===== src/rtl/rotary_pkg.sv =====
// Shared types and defaults for the quadrature rotary encoder decoder.
// The low two bits of each step state equal the filtered {a,b} pair.
package rotary_pkg;

  localparam int CNT_W_DEF  = 8;
  localparam int FILT_N_DEF = 4;

  typedef enum logic [2:0] {
    INIT = 3'b100,
    S00  = 3'b000,
    S01  = 3'b001,
    S11  = 3'b011,
    S10  = 3'b010
  } quad_state_t;

  function automatic quad_state_t ab_to_state(input logic [1:0] ab);
    quad_state_t s;
    case (ab)
      2'b00:   s = S00;
      2'b01:   s = S01;
      2'b11:   s = S11;
      default: s = S10;
    endcase
    return s;
  endfunction

endpackage


===== src/rtl/input_filter.sv =====
// Two-flop synchronizer followed by a stability filter: the output follows
// the synchronized level only after it has differed for FILT_N clocks in a row.
module input_filter #(
  parameter int FILT_N = 4
) (
  input  logic clk,
  input  logic reset,
  input  logic raw,
  output logic filt
);

  logic       sync1_reg;
  logic       sync2_reg;
  logic [7:0] cnt_reg;

  always_ff @(posedge clk or posedge reset) begin
    if (reset) begin
      sync1_reg <= 1'b0;
      sync2_reg <= 1'b0;
      cnt_reg   <= '0;
      filt      <= 1'b0;
    end else begin
      sync1_reg <= raw;
      sync2_reg <= sync1_reg;
      // Any return to the current output level restarts the count.
      if (sync2_reg == filt) begin
        cnt_reg <= '0;
      end else if (cnt_reg == 8'(FILT_N - 1)) begin
        filt    <= sync2_reg;
        cnt_reg <= '0;
      end else begin
        cnt_reg <= cnt_reg + 8'd1;
      end
    end
  end

endmodule


===== src/rtl/rotary_decoder.sv =====
// Quadrature rotary encoder decoder with x4 counting, illegal-jump detection
// and a debounced push-button press pulse. All outputs are registered.
module rotary_decoder
  import rotary_pkg::*;
#(
  parameter int CNT_W  = CNT_W_DEF,
  parameter int FILT_N = FILT_N_DEF
) (
  input  logic                    clk,
  input  logic                    reset,
  input  logic                    enc_a,
  input  logic                    enc_b,
  input  logic                    enc_sw,
  input  logic                    clr,
  output logic signed [CNT_W-1:0] pos,
  output logic                    dir,
  output logic                    step_tick,
  output logic                    err_tick,
  output logic                    press_tick
);

  localparam int INIT_CYC = FILT_N + 2;
  localparam int IW       = $clog2(INIT_CYC + 1);

  logic [2:0]    raw_vec;
  logic [2:0]    filt_vec;
  logic [1:0]    ab;
  logic [1:0]    prev_ab;
  logic [1:0]    diff;
  logic          cw;
  logic          sw_prev_reg;
  logic [IW-1:0] init_cnt_reg;
  quad_state_t   state_reg;

  assign raw_vec = {enc_sw, enc_a, enc_b};

  for (genvar gi = 0; gi < 3; gi++) begin : g_filt
    input_filter #(.FILT_N(FILT_N)) u_filt (
      .clk   (clk),
      .reset (reset),
      .raw   (raw_vec[gi]),
      .filt  (filt_vec[gi])
    );
  end

  assign ab      = filt_vec[1:0];
  assign prev_ab = state_reg[1:0];
  assign diff    = ab ^ prev_ab;
  // Clockwise is 00->10->11->01->00: new A always differs from old B.
  assign cw      = ab[1] ^ prev_ab[0];

  always_ff @(posedge clk or posedge reset) begin
    if (reset) begin
      state_reg    <= INIT;
      init_cnt_reg <= '0;
      sw_prev_reg  <= 1'b0;
      pos          <= '0;
      dir          <= 1'b0;
      step_tick    <= 1'b0;
      err_tick     <= 1'b0;
      press_tick   <= 1'b0;
    end else begin
      step_tick   <= 1'b0;
      err_tick    <= 1'b0;
      press_tick  <= filt_vec[2] & ~sw_prev_reg;
      sw_prev_reg <= filt_vec[2];
      if (init_cnt_reg != IW'(INIT_CYC))
        init_cnt_reg <= init_cnt_reg + IW'(1);
      if (clr)
        pos <= '0;

      if (state_reg == INIT) begin
        // Wait until the filters have settled on the resting levels.
        if (init_cnt_reg == IW'(INIT_CYC))
          state_reg <= ab_to_state(ab);
      end else if (diff == 2'b11) begin
        err_tick  <= 1'b1;
        state_reg <= ab_to_state(ab);
      end else if (diff != 2'b00) begin
        step_tick <= 1'b1;
        dir       <= cw;
        state_reg <= ab_to_state(ab);
        if (!clr)
          pos <= cw ? pos + CNT_W'(1) : pos - CNT_W'(1);
      end
    end
  end

endmodule


===== config.mk =====
export PLATFORM = asap7
export DESIGN_NAME = rotary_decoder
export DESIGN_NICKNAME = d
export VERILOG_FILES = /design/src/rtl/rotary_pkg.sv /design/src/rtl/input_filter.sv /design/src/rtl/rotary_decoder.sv
export SDC_FILE = /design/constraint.sdc
export NUM_CORES = 1
export LEC_CHECK = 0
export BUFFER_PORTS_ARGS = -buffer_cell BUFx4_ASAP7_75t_R
export CORE_MARGIN = 1.5
export CORE_UTILIZATION = 55
export CORNER = BC
export CTS_CLUSTER_DIAMETER = 25
export DETAILED_ROUTE_END_ITERATION = 8
export GPL_TIMING_DRIVEN = 0
export PLACE_DENSITY = 0.75
export SLEW_MARGIN = 20
export SYNTH_ARGS = -nofsm -noshare
export SYNTH_HDL_FRONTEND = slang
export SYNTH_HIERARCHICAL = 1
export SYNTH_MINIMUM_KEEP_SIZE = 0
export SYNTH_SLANG_ARGS = --single-unit

===== constraint.sdc =====
# times in ps, capacitances in fF
create_clock -name clk -period 240 [get_ports clk]
set_input_delay 12 -clock clk [delete_from_list [all_inputs] [get_ports clk]]
set_output_delay 12 -clock clk [all_outputs]
set_load 0.5 [all_outputs]

== Word-level counts from Yosys, hierarchy flattened ==
Index checks and enable logic that the tools add are counted.

* Flip-flop bits (word level): 52
* Bits of input ports: 6
* Output and inout port bits: 12
* Word-level logic and storage cells: 78

* Add/sub/neg operators: 6
* Equal/unequal tests: 13
* Mux-type cells: 22
* Bitwise gates (word level): 9
* Reduce and logical (&&, ||, !) cells: 8

{| class="wikitable"
|+ Operator list
! operator !! count
|-
| 2-to-1 mux 8 bit || 12
|-
| adder 8 x 1 -> 8 bit (second input constant) || 3
|-
| equality test 8 x 2 -> 1 bit (second input constant) || 3
|-
| 2-to-1 mux 3 bit || 4
|-
| adder 8 x 2 -> 8 bit (second input constant) || 1
|-
| AND reduction 2 bit || 4
|-
| subtractor 8 x 2 -> 8 bit (second input constant) || 1
|-
| equality test 3 bit (second input constant) || 2
|-
| NOT 1 bit || 6
|-
| case mux 2 bit (3 select lines) || 1
|-
| 2-to-1 mux 1 bit || 5
|-
| equality test 2 bit (second input constant) || 2
|-
| adder 3 x 1 -> 3 bit (second input constant) || 1
|-
| equality test 1 bit || 3
|-
| inequality test 3 bit (second input constant) || 1
|-
| AND reduction 3 bit || 1
|-
| nonzero test 3 bit || 1
|-
| equality test 2 x 1 -> 1 bit (second input constant) || 1
|-
| logical NOT 2 bit || 1
|-
| inequality test 2 x 1 -> 1 bit (second input constant) || 1
|-
| nonzero test 2 bit || 1
|-
| XOR 2 bit || 1
|-
| AND 1 bit || 1
|-
| XOR 1 bit || 1
|}

== Longest topological paths before layout ==
Gate-level depths: netlist of run 1.

* Depth in word-level cells: 6
* Depth in mapped cells: 10

== Modules after synthesis ==
The synthesis of run 1 kept the hierarchy.

{| class="wikitable"
|+ Modules (own cells, without submodules)
! module !! instances !! cells each !! area an instance (um^2) !! sequential area each (um^2)
|-
| input_filter || 3 || 43 || 7.392 || 4.170
|-
| rotary_decoder || 1 || 117 || 16.607 || 7.203
|}

== Least setup slack after synthesis of run 1 ==
No wires, ideal clock.

* Kind: reg2reg
* Start point: register g_filt[1].u_filt.filt
* End point: register pos[2]
* Arrival time: 217.8 ps
* Path slack: 7.6 ps
* Stages on the path, launching flop included: 11
* Path buffers: 1
* Period minus slack after synthesis: 232.4 ps
* Path through: DFFASRHQNx1 > INVx1 > BUFx6f > XNOR2x1 > INVx4 > FAx1 > INVx1 > XNOR2x2 > AND3x1 > XNOR2x2 > AND2x2

* Longest elaborated chain between the ends: 6
* Elaborated cells on any way between the ends: 9

{| class="wikitable"
|+ Ends and longest elaborated chain
! element !! line !! RTL
|-
| from (decl) || input_filter.sv:9 || <nowiki>output logic filt</nowiki>
|-
| from (signal assigned) || input_filter.sv:29 || <nowiki>filt <= sync2_reg;</nowiki>
|-
| XOR 1 bit || rotary_decoder.sv:50 || <nowiki>assign cw = ab[1] ^ prev_ab[0];</nowiki>
|-
| 2-to-1 mux 8 bit || rotary_decoder.sv:84 || <nowiki>pos <= cw ? pos + CNT_W'(1) : pos - CNT_W'(1);</nowiki>
|-
| 2-to-1 mux 8 bit || rotary_decoder.sv:83 || <nowiki>if (!clr)</nowiki>
|-
| 2-to-1 mux 8 bit || rotary_decoder.sv:79 || <nowiki>end else if (diff != 2'b00) begin</nowiki>
|-
| 2-to-1 mux 8 bit (*) || rotary_decoder.sv:76 || <nowiki>end else if (diff == 2'b11) begin</nowiki>
|-
| 2-to-1 mux 8 bit (*) || rotary_decoder.sv:72 || <nowiki>if (state_reg == INIT) begin</nowiki>
|-
| to (signal assigned) || rotary_decoder.sv:84 ||
|-
| to (decl) || rotary_decoder.sv:15 || <nowiki>output logic signed [CNT_W-1:0] pos,</nowiki>
|}

Mark *: on every way between the ends. The rest lies on a longest branch, timed or not.
A chain may end at the register's enable or synchronous reset.

== Worst setup path after layout of run 1 ==
Ends and elaborated chain as after synthesis.

==> metrics.csv, run 1 <==
metric;value;unit
switching share of power;39.3;%
CP Buf/Inv Count;4;
register area share after synthesis;50.8;%
Worst Hold Margin;4.46;ps
vias in the first global route;2269;
global route overflow;0;
first-pass GRT wire length;973;um
Comb power frac;58.8;%
Max IR drop VDD;7.08;mV
Worst setup EP type;flop;
Ys Warns;35;
RSZ-0062 raised after global routing;false;
final cycle utilization of the critical path;96.5;%
Seq pwr share;29.7;%
hpwl dp;422;um
max-slew violation count;0;
port buffer count;17;
crit path cell chain;INVx1, BUFx6f, XNOR2x1, INVx4, FAx1, INVx1, XNOR2x2, AND3x1, XNOR2x2, AND2x2;
FF-to-FF Start;g_filt[1].u_filt/filt;
Stages on worst setup path;10;
MaxCap Viol Count;0;
CP endpoint;pos[2];
CTS tree;built;
Max stage delay cell, worst path;DFFASRHQNx1;
hold crit path type;in -> reg;
Cell Rows;30;
via count;2461;
max reg flops;24;
Reg clk slew, reported paths;35;ps
Core Region;67.8;um2
H-tree lvl count;2;
worst hold start;enc_b;
Worst Path Required;270;ps
RePlAce Congestion;0.529;
total chip power;1.45;mW
Fillers;336;
share of cells above drive strength 1;29.4;%
r2r setup slk;9;ps
Placement Setup Slack;-3.22;ps
Top Family by Delay on Critical Path;XOR/XNOR gates;
GRT Util Overall;5.72;%
Data arrival, critical path;261;ps
WL/cell;1.46;um
Synth Instances;246;
post-route setup slack;8.50;ps
Detailed Route WL;575;um
Leak;22.4;nW
DRC viols;0;
Syn Area/Cell;0.158;um2
drt first pass iters;2;
number of inserted diodes;0;
DRT iter0 DRCs;86;
Clock Power Share;11.5;%
largest net degree at the start of global routing;20;
CP Launch Point;g_filt[1].u_filt/filt;
reg2reg end;pos[2];
Slew Limit Headroom;63.6;%
async set-reset flop share out of synthesis;100;%
crit start category;flop;
CP peak stage delay;48;ps
Area growth syn-to-layout;19.0;%
outcome;complete, no violations;
Via density;6.26;
Synth Register Bits;52;
nets;339;
Final min period;231;ps
Slew @ Worst Pin;116;ps
Initial Utilization;57.2;%
FF-to-FF path depth;10;
Worst Skew;4.80;ps
total clock sinks;52;
PD cells;31500;nW/um2
CP max FO;7;
Layout Utilization;68.1;%
clock buffer depth;2;
Unique masters post-synth;30;
top_reg_cell synth;DFFASRHQNx1;
# setup viols final;0;
die area;130;um2
Num CTS Buffers;5;
FMAX;4.32;GHz
Clock Latency Late Sink;44;ps
Fin. Hold Viols;0;
Netlist Area Pre-Place;38.8;um2
die height;11.4;um
CTS root buffer;BUFx2;
Pint;881;uW
commonest non-fill, non-tap cells in the layout;52 x DFFASRHQNx1, 52 x TIEHIx1, 30 x INVx1, 19 x BUFx2;
WS Path Type;reg -> reg;
Chip Width;11.4;um
IO Count;18;
post-route ant nets;0;
net switching power;571;uW
[worst min-delay path: cells and delay by family]
kind	cells	cell delay, ps
buffers and inverters	4	52
[synth_stat cells (all sizes together) (4+ instances only)]
| master | instances | area (um2) |
|---|---|---|
| NOR2 | 8 | 0.700 |
| OA21 | 4 | 0.408 |
| TIEHI | 4 | 0.175 |
| OAI21 | 16 | 1.87 |
| BUF | 8 | 1.09 |
| OA211 | 6 | 0.700 |
| INV | 32 | 1.49 |
| AOI21 | 8 | 0.933 |
| NAND2 | 10 | 0.933 |
| AND2 | 17 | 1.49 |
| DFFASRHQN | 52 | 19.7 |
| AND4 | 13 | 1.33 |
| OR3 | 14 | 1.22 |
| OR4 | 4 | 0.452 |
| AND3 | 22 | 2.00 |
| XNOR2 | 9 | 1.50 |
| XOR2 | 8 | 1.28 |
[worst min path at each step]
stage	end	slack, ps	cells past startpoint
floorplan	g_filt[0].u_filt/sync1_reg	2	0
global placement	g_filt[2].u_filt/sync1_reg	18	1
detailed placement	g_filt[2].u_filt/sync1_reg	18	1
CTS	g_filt[2].u_filt/sync1_reg	5	4
global route	g_filt[2].u_filt/sync1_reg	4	4
finish	g_filt[0].u_filt/sync1_reg	4	4
[kinds of logic (layout without fill, tap and decap cells)]
kind of cell	count (synthesis)	in the layout	share of synthesized area (%)
and+or+nand+nor	95	95	23.4
DFF	52	52	50.8
buffers and inverters	40	79	6.65
AOI/OAI and AO/OA	37	37	11.0
xor gates and xnor gates	17	17	7.18
other	4	52	0.451
adders and majority gates	1	1	0.526
[power groups by stage]
stage          clock network [mW]  registers [mW]  logic (mW)
6_report                    0.167           0.432       0.853
5_1_grt                     0.177           0.437       0.889
4_1_cts                     0.170           0.431       0.844
3_5_place_dp                    0           0.442       0.831
3_3_place_gp                    0           0.440       0.824
2_1_floorplan                   0           0.434       0.725
[area by class of cell]
| type | count | area [um2] | share of cell area [%] |
|---|---|---|---|
| buffer | 8 | 1.09 | 2.37 |
| clock buffer | 7 | 0.671 | 1.45 |
| clock inverter | 1 | 0.0729 | 0.158 |
| inverter | 32 | 1.49 | 3.22 |
| multi-input combinational | 150 | 16.3 | 35.3 |
| sequential | 52 | 19.7 | 42.7 |
| tap | 60 | 1.75 | 3.79 |
| tie | 52 | 2.27 | 4.93 |
| timing repair buffer | 31 | 2.78 | 6.03 |
[per-layer routing]
metal | up-vias | track usage, % | routed length [um]
M5 | 0 | 1.41 | 10
M3 | 99 | 12.1 | 303
M1 | 936 | - | -
M6 | 0 | 0 | 0
M2 | 1416 | 12.8 | 226
M4 | 10 | 1.46 | 34
M7 | - | 0 | 0
[timing repair]
item,4_1_cts,5_1_grt
setup buffers,1,1
endpoints found under the hold margin,37,0
gates cloned,0,0
hold buffers,12,0
pin swaps,0,1
resized for setup,0,0
endpoints found under the setup margin,3,2
[metrics by stage]
step | TNS [ps] | std cells | area, um2
6_report | 0 | 393 | 46.2
5_1_grt | 0 | 393 | 46.2
4_1_cts | 0 | 392 | 46.1
3_5_place_dp | -3.22 | 371 | 44.4
3_3_place_gp | -1.89 | 371 | 44.4
2_1_floorplan | 0 | 294 | 40.9
Power figures use the tool's default switching activity.
==> run 2: changes to the inputs <==
BUFFER_PORTS_ARGS = -buffer_cell BUFx2_ASAP7_75t_R   (was -buffer_cell BUFx4_ASAP7_75t_R)
CAP_MARGIN = 15   (was default)
==> run 2 against run 1 <==
Count of clock-buffer cells in the layout unchanged. Utilization shrank 0.47 points. Power is 2.1% lower. Sequential share of layout area rose by 0.30 points. Critical endpoint unchanged.
==> metrics.csv, run 2 (same netlist as run 1, synthesis figures left out) <==
metric;value;unit;change
outcome;complete, no violations;;unchanged
Pint;851;uW;was 881 uW
GRT Util Overall;5.80;%;was 5.72%
Placement Setup Slack;-2.50;ps;was -3.22 ps
Fillers;377;;was 336
Initial Utilization;57.2;%;unchanged
net switching power;570;uW;was 571 uW
Seq pwr share;30.3;%;was 29.7%
number of inserted diodes;0;;unchanged
Chip Width;11.4;um;unchanged
CTS tree;built;;unchanged
DRT iter0 DRCs;60;;was 86
share of cells above drive strength 1;30.1;%;was 29.4%
WS Path Type;reg -> reg;;unchanged
hold crit path type;in -> reg;;unchanged
MaxCap Viol Count;0;;unchanged
setup TNS;0;ps;unchanged
Num CTS Buffers;5;;unchanged
Data arrival, critical path;262;ps;was 261 ps
final cycle utilization of the critical path;96.7;%;was 96.5%
RePlAce Congestion;0.522;;was 0.529
Clock Latency Late Sink;42;ps;was 44 ps
Detailed Route WL;580;um;was 575 um
Cell Rows;30;;unchanged
port buffer count;17;;unchanged
Worst Skew;4.03;ps;was 4.80 ps
Max IR drop VDD;7.47;mV;was 7.08 mV
register area;19.7;um2;unchanged
RSZ-0062 raised after global routing;false;;unchanged
Worst Hold Margin;6.00;ps;was 4.46 ps
Final Instance Area;45.8;um2;was 46.2 um2
largest net degree at the start of global routing;20;;unchanged
Comb power frac;58.5;%;was 58.8%
Slew @ Worst Pin;118;ps;was 116 ps
Core Region;67.8;um2;unchanged
Post-DP Area;43.9;um2;was 44.4 um2
Final min period;232;ps;was 231 ps
Worst setup EP type;flop;;unchanged
commonest non-fill, non-tap cells in the layout;52 x DFFASRHQNx1, 52 x TIEHIx1, 39 x BUFx2, 30 x INVx1;;was 52 x DFFASRHQNx1, 52 x TIEHIx1, 30 x INVx1, 19 x BUFx2
nets;342;;was 339
total clock sinks;52;;unchanged
die area;130;um2;unchanged
FMAX;4.31;GHz;was 4.32 GHz
global route overflow;0;;unchanged
via count;2426;;was 2461
die height;11.4;um;unchanged
PD cells;31000;nW/um2;was 31500 nW/um2
first-pass GRT wire length;979;um;was 973 um
CP max FO;7;;unchanged
hpwl dp;414;um;was 422 um
crit start category;flop;;unchanged
Leak;21.9;nW;was 22.4 nW
area occupied by multi-input gates;16.3;um2;unchanged
CTS resizes;0;;unchanged
Clock Power Share;11.1;%;was 11.5%
H-tree lvl count;2;;unchanged
Area growth syn-to-layout;18.2;%;was 19.0%
post-route setup slack;7.82;ps;was 8.50 ps
vias in the first global route;2273;;was 2269
max-slew violation count;0;;unchanged
CTS root buffer;BUFx2;;unchanged
post-route ant nets;0;;unchanged
max reg flops;24;;unchanged
Fin. Hold Viols;0;;unchanged
# setup viols final;0;;unchanged
Worst Path Required;269;ps;was 270 ps
WL/cell;1.46;um;about the same
Layout Utilization;67.6;%;was 68.1%
DRC viols;0;;unchanged
clock buffer depth;2;;unchanged
Slew Limit Headroom;63.1;%;was 63.6%
drt first pass iters;2;;unchanged
IO Count;18;;unchanged
switching share of power;40.1;%;was 39.3%
Reg clk slew, reported paths;33;ps;was 35 ps
Via density;6.13;;was 6.26
-- run 2: final cells by class --
type,instances,area share (%)
well taps,60,3.82
flip-flops and latches,52,43.0
plain buffers,8,2.39
clock inverters,1,0.191
clock buffers,7,1.34
repair buffers,34,5.47
tie cells,52,4.96
multi-input cells,150,35.6
inverters,32,3.24
-- run 2: critical path, cell delays in order, from the launching register on --
cell and delay, ps:
DFFASRHQNx1 48, INVx1 11, BUFx6f 16, XNOR2x1 21
INVx4 9, FAx1 19, INVx1 16, XNOR2x2 23
AND3x1 19, XNOR2x2 21, AND2x2 14
-- run 2: worst paths after layout --
| path | startpoint | end | slack, ps | cells after the start |
|---|---|---|---|---|
| max | g_filt[1].u_filt/filt | pos[2] | 8 | 10 |
| min in group asynchronous | reset | sw_prev_reg | 7 | 3 |
| min reg2reg | g_filt[0].u_filt/sync1_reg | g_filt[0].u_filt/sync2_reg | 30 | 1 |
| min | clr | pos[7] | 6 | 4 |
| max reg2reg | g_filt[1].u_filt/filt | pos[2] | 8 | 10 |
| max in group asynchronous | reset | state_reg[2] | 183 | 3 |
-- run 2: repair_timing --
action | CTS | global route
pin swaps | 0 | 1
setup buffers | 1 | 1
hold buffers | 12 | 3
gates cloned | 0 | 0
hold endpoints to repair | 57 | 3
endpoints found under the setup margin | 3 | 2
-- run 2: power groups by stage --
stage | registers [mW] | clock network (mW) | logic [mW]
final | 0.431 | 0.158 | 0.832
after global routing | 0.438 | 0.168 | 0.867
after CTS | 0.431 | 0.160 | 0.823
after detailed placement | 0.442 | 0 | 0.810
after global placement | 0.441 | 0 | 0.801
after floorplan | 0.434 | 0 | 0.725
-- run 2: routing by layer --
layer	vias up	part of all wire, %	GRT usage, %	wire (um)
M3	100	52	12.1	301
M2	1372	39	13.0	228
M1	941	-	-	-
M6	0	0	0	0
M5	0	2.2	1.54	13
M7	-	0	0	0
M4	13	6.2	1.49	36
-- run 2: through the flow --
step                      cells  power [mW]
after global placement      371        1.24
after global routing        396        1.47
after detailed placement    371        1.25
after floorplan             294        1.16
after CTS                   392        1.41
final                       396        1.42
==> run 3: changes to the inputs <==
==> constraint.sdc (replaced) <==
# times in ps, capacitances in fF
create_clock -name clk -period 240 [get_ports clk]
set_input_delay 0 -clock clk [delete_from_list [all_inputs] [get_ports clk]]
set_output_delay 0 -clock clk [all_outputs]
set_load 0.5 [all_outputs]
==> run 3 against run 2 <==
Power grew 0.12%. Routed wire length grew 0.34%. Fmax is essentially flat. Combinational power is essentially flat. Non-clock buffer count grew 5. Utilization grew 0.54 points. First-iteration DRC count shrank 18%. Register-to-register slack is essentially flat. Critical path type unchanged. Largest power group unchanged. Highest routed layer unchanged.
==> metrics.csv, run 3 (same netlist as run 1, synthesis figures left out) <==
metric;value;unit;change
RSZ-0062 raised after global routing;false;;unchanged
wire length on M3;305;um;was 301 um
max-slew violation count;0;;unchanged
CTS resizes;0;;unchanged
total clock sinks;52;;unchanged
max reg flops;24;;unchanged
placed cells;371;;unchanged
total chip power;1.42;mW;about the same
outcome;complete, no violations;;unchanged
vias in the first global route;2299;;was 2273
Clock Power Share;11.1;%;about the same
H-tree lvl count;2;;unchanged
Worst Path Required;269;ps;about the same
global route overflow;0;;unchanged
Worst Hold Margin;2.81;ps;was 6.00 ps
port buffer count;17;;unchanged
Most Used Layer, Global Route;M2;;unchanged
CP Launch Point;g_filt[1].u_filt/filt;;unchanged
post-route setup slack;7.67;ps;was 7.82 ps
Seq pwr share;30.3;%;about the same
Core Region;67.8;um2;unchanged
Fin. Hold Viols;0;;unchanged
switching share of power;40.1;%;about the same
final cycle utilization of the critical path;96.8;%;was 96.7%
post-route ant nets;0;;unchanged
Detailed Route WL;582;um;was 580 um
FF-to-FF Start;g_filt[1].u_filt/filt;;unchanged
Layout Utilization;68.2;%;was 67.6%
PD cells;30800;nW/um2;was 31000 nW/um2
# setup viols final;0;;unchanged
grt M3 use;12.3;%;was 12.1%
fin cells;401;;was 396
die area;130;um2;unchanged
Worst setup EP type;flop;;unchanged
DRT iter0 DRCs;49;;was 60
commonest non-fill, non-tap cells in the layout;52 x DFFASRHQNx1, 52 x TIEHIx1, 44 x BUFx2, 30 x INVx1;;was 52 x DFFASRHQNx1, 52 x TIEHIx1, 39 x BUFx2, 30 x INVx1
crit start category;flop;;unchanged
wl on M2;223;um;was 228 um
reg2reg end;pos[2];;unchanged
Slew Limit Headroom;63.2;%;was 63.1%
GRT Util Overall;5.84;%;was 5.80%
register area;19.7;um2;unchanged
Comb power frac;58.5;%;about the same
FF-to-FF path depth;10;;unchanged
number of inserted diodes;0;;unchanged
CP max FO;7;;unchanged
first-pass GRT wire length;988;um;was 979 um
IO Count;18;;unchanged
Clock Latency Late Sink;43;ps;was 42 ps
Num CTS Buffers;5;;unchanged
Final Instance Area;46.2;um2;was 45.8 um2
DRC viols;0;;unchanged
FMAX;4.30;GHz;was 4.31 GHz
via count;2387;;was 2426
hold crit path type;in -> reg;;unchanged
Slew @ Worst Pin;118;ps;about the same
MaxCap Viol Count;0;;unchanged
GRT M4 Usage;1.46;%;was 1.49%
drt first pass iters;4;;was 2
Global Route M2 Usage;13.1;%;was 13.0%
share of cells above drive strength 1;31.1;%;was 30.1%
CTS tree;built;;unchanged
Data arrival, critical path;262;ps;about the same
Post-DP Area;43.9;um2;unchanged
net switching power;571;uW;was 570 uW
Final min period;232;ps;about the same
nets;347;;was 342
CTS root buffer;BUFx2;;unchanged
r2r setup slk;8;ps;about the same
Reg clk slew, reported paths;34;ps;was 33 ps
M4 wire length;38;um;was 36 um
Via density;5.95;;was 6.13
Pint;853;uW;was 851 uW
largest net degree at the start of global routing;20;;unchanged
Cell Rows;30;;unchanged
Worst Skew;5.18;ps;was 4.03 ps
area occupied by multi-input gates;16.3;um2;unchanged
clock buffer depth;2;;unchanged
WS Path Type;reg -> reg;;unchanged
RePlAce Congestion;0.522;;unchanged
CP endpoint;pos[2];;unchanged
Leak;22.2;nW;was 21.9 nW
Max IR drop VDD;7.46;mV;was 7.47 mV
Initial Utilization;57.2;%;unchanged
Fillers;378;;was 377
setup TNS;0;ps;unchanged
Area growth syn-to-layout;19.1;%;was 18.2%
WL/cell;1.45;um;was 1.46 um
Chip Width;11.4;um;unchanged
Placement Setup Slack;-2.50;ps;unchanged
hpwl dp;414;um;unchanged
die height;11.4;um;unchanged
[run 3: worst max-delay path, cell delays in order, from the launching register on]
cell and delay [ps]:
DFFASRHQNx1 48, INVx1 11, BUFx6f 16, XNOR2x1 21, INVx4 9, FAx1 19
INVx1 16, XNOR2x2 23, AND3x1 19, XNOR2x2 21, AND2x2 14
[run 3: cell type report]
cell class | instances | area share [%]
Buffer | 8 | 2.37
Clock buffer | 7 | 1.33
Clock inverter | 1 | 0.189
Inverter | 32 | 3.22
Multi-Input combinational cell | 150 | 35.3
Sequential cell | 52 | 42.7
Tap cell | 60 | 3.79
Tie cell | 52 | 4.92
Timing Repair Buffer | 39 | 6.22
[run 3: how the worst min path moves through the flow]
stage               startpoint                         end  slack (ps)  cells past startpoint
CTS                      enc_b  g_filt[0].u_filt/sync1_reg        0.02                      5
detailed placement       enc_b  g_filt[0].u_filt/sync1_reg           1                      1
global placement         enc_a  g_filt[1].u_filt/sync1_reg           1                      1
finish                   enc_b  g_filt[0].u_filt/sync1_reg           3                      5
global route             enc_b  g_filt[0].u_filt/sync1_reg         0.6                      5
floorplan                enc_b  g_filt[0].u_filt/sync1_reg         -10                      0
[run 3: power groups by stage]
stage	combinational, mW	clock [mW]	sequential (mW)
after floorplan	0.725	0	0.434
after global placement	0.801	0	0.441
after detailed placement	0.810	0	0.442
after CTS	0.825	0.160	0.431
after global routing	0.869	0.168	0.438
final	0.833	0.159	0.431
[run 3: routing by layer]
metal	part of all wire [%]	vias to the layer above
M4	6.5	14
M1	-	951
M7	0	-
M5	2.4	0
M2	38	1332
M3	52	90
M6	0	0
[run 3: timing repair]
action	in CTS	in global routing
hold buffers	18	2
pin swaps	0	1
hold endpoints to repair	61	2
setup buffers	1	1
setup endpoints to repair	3	2
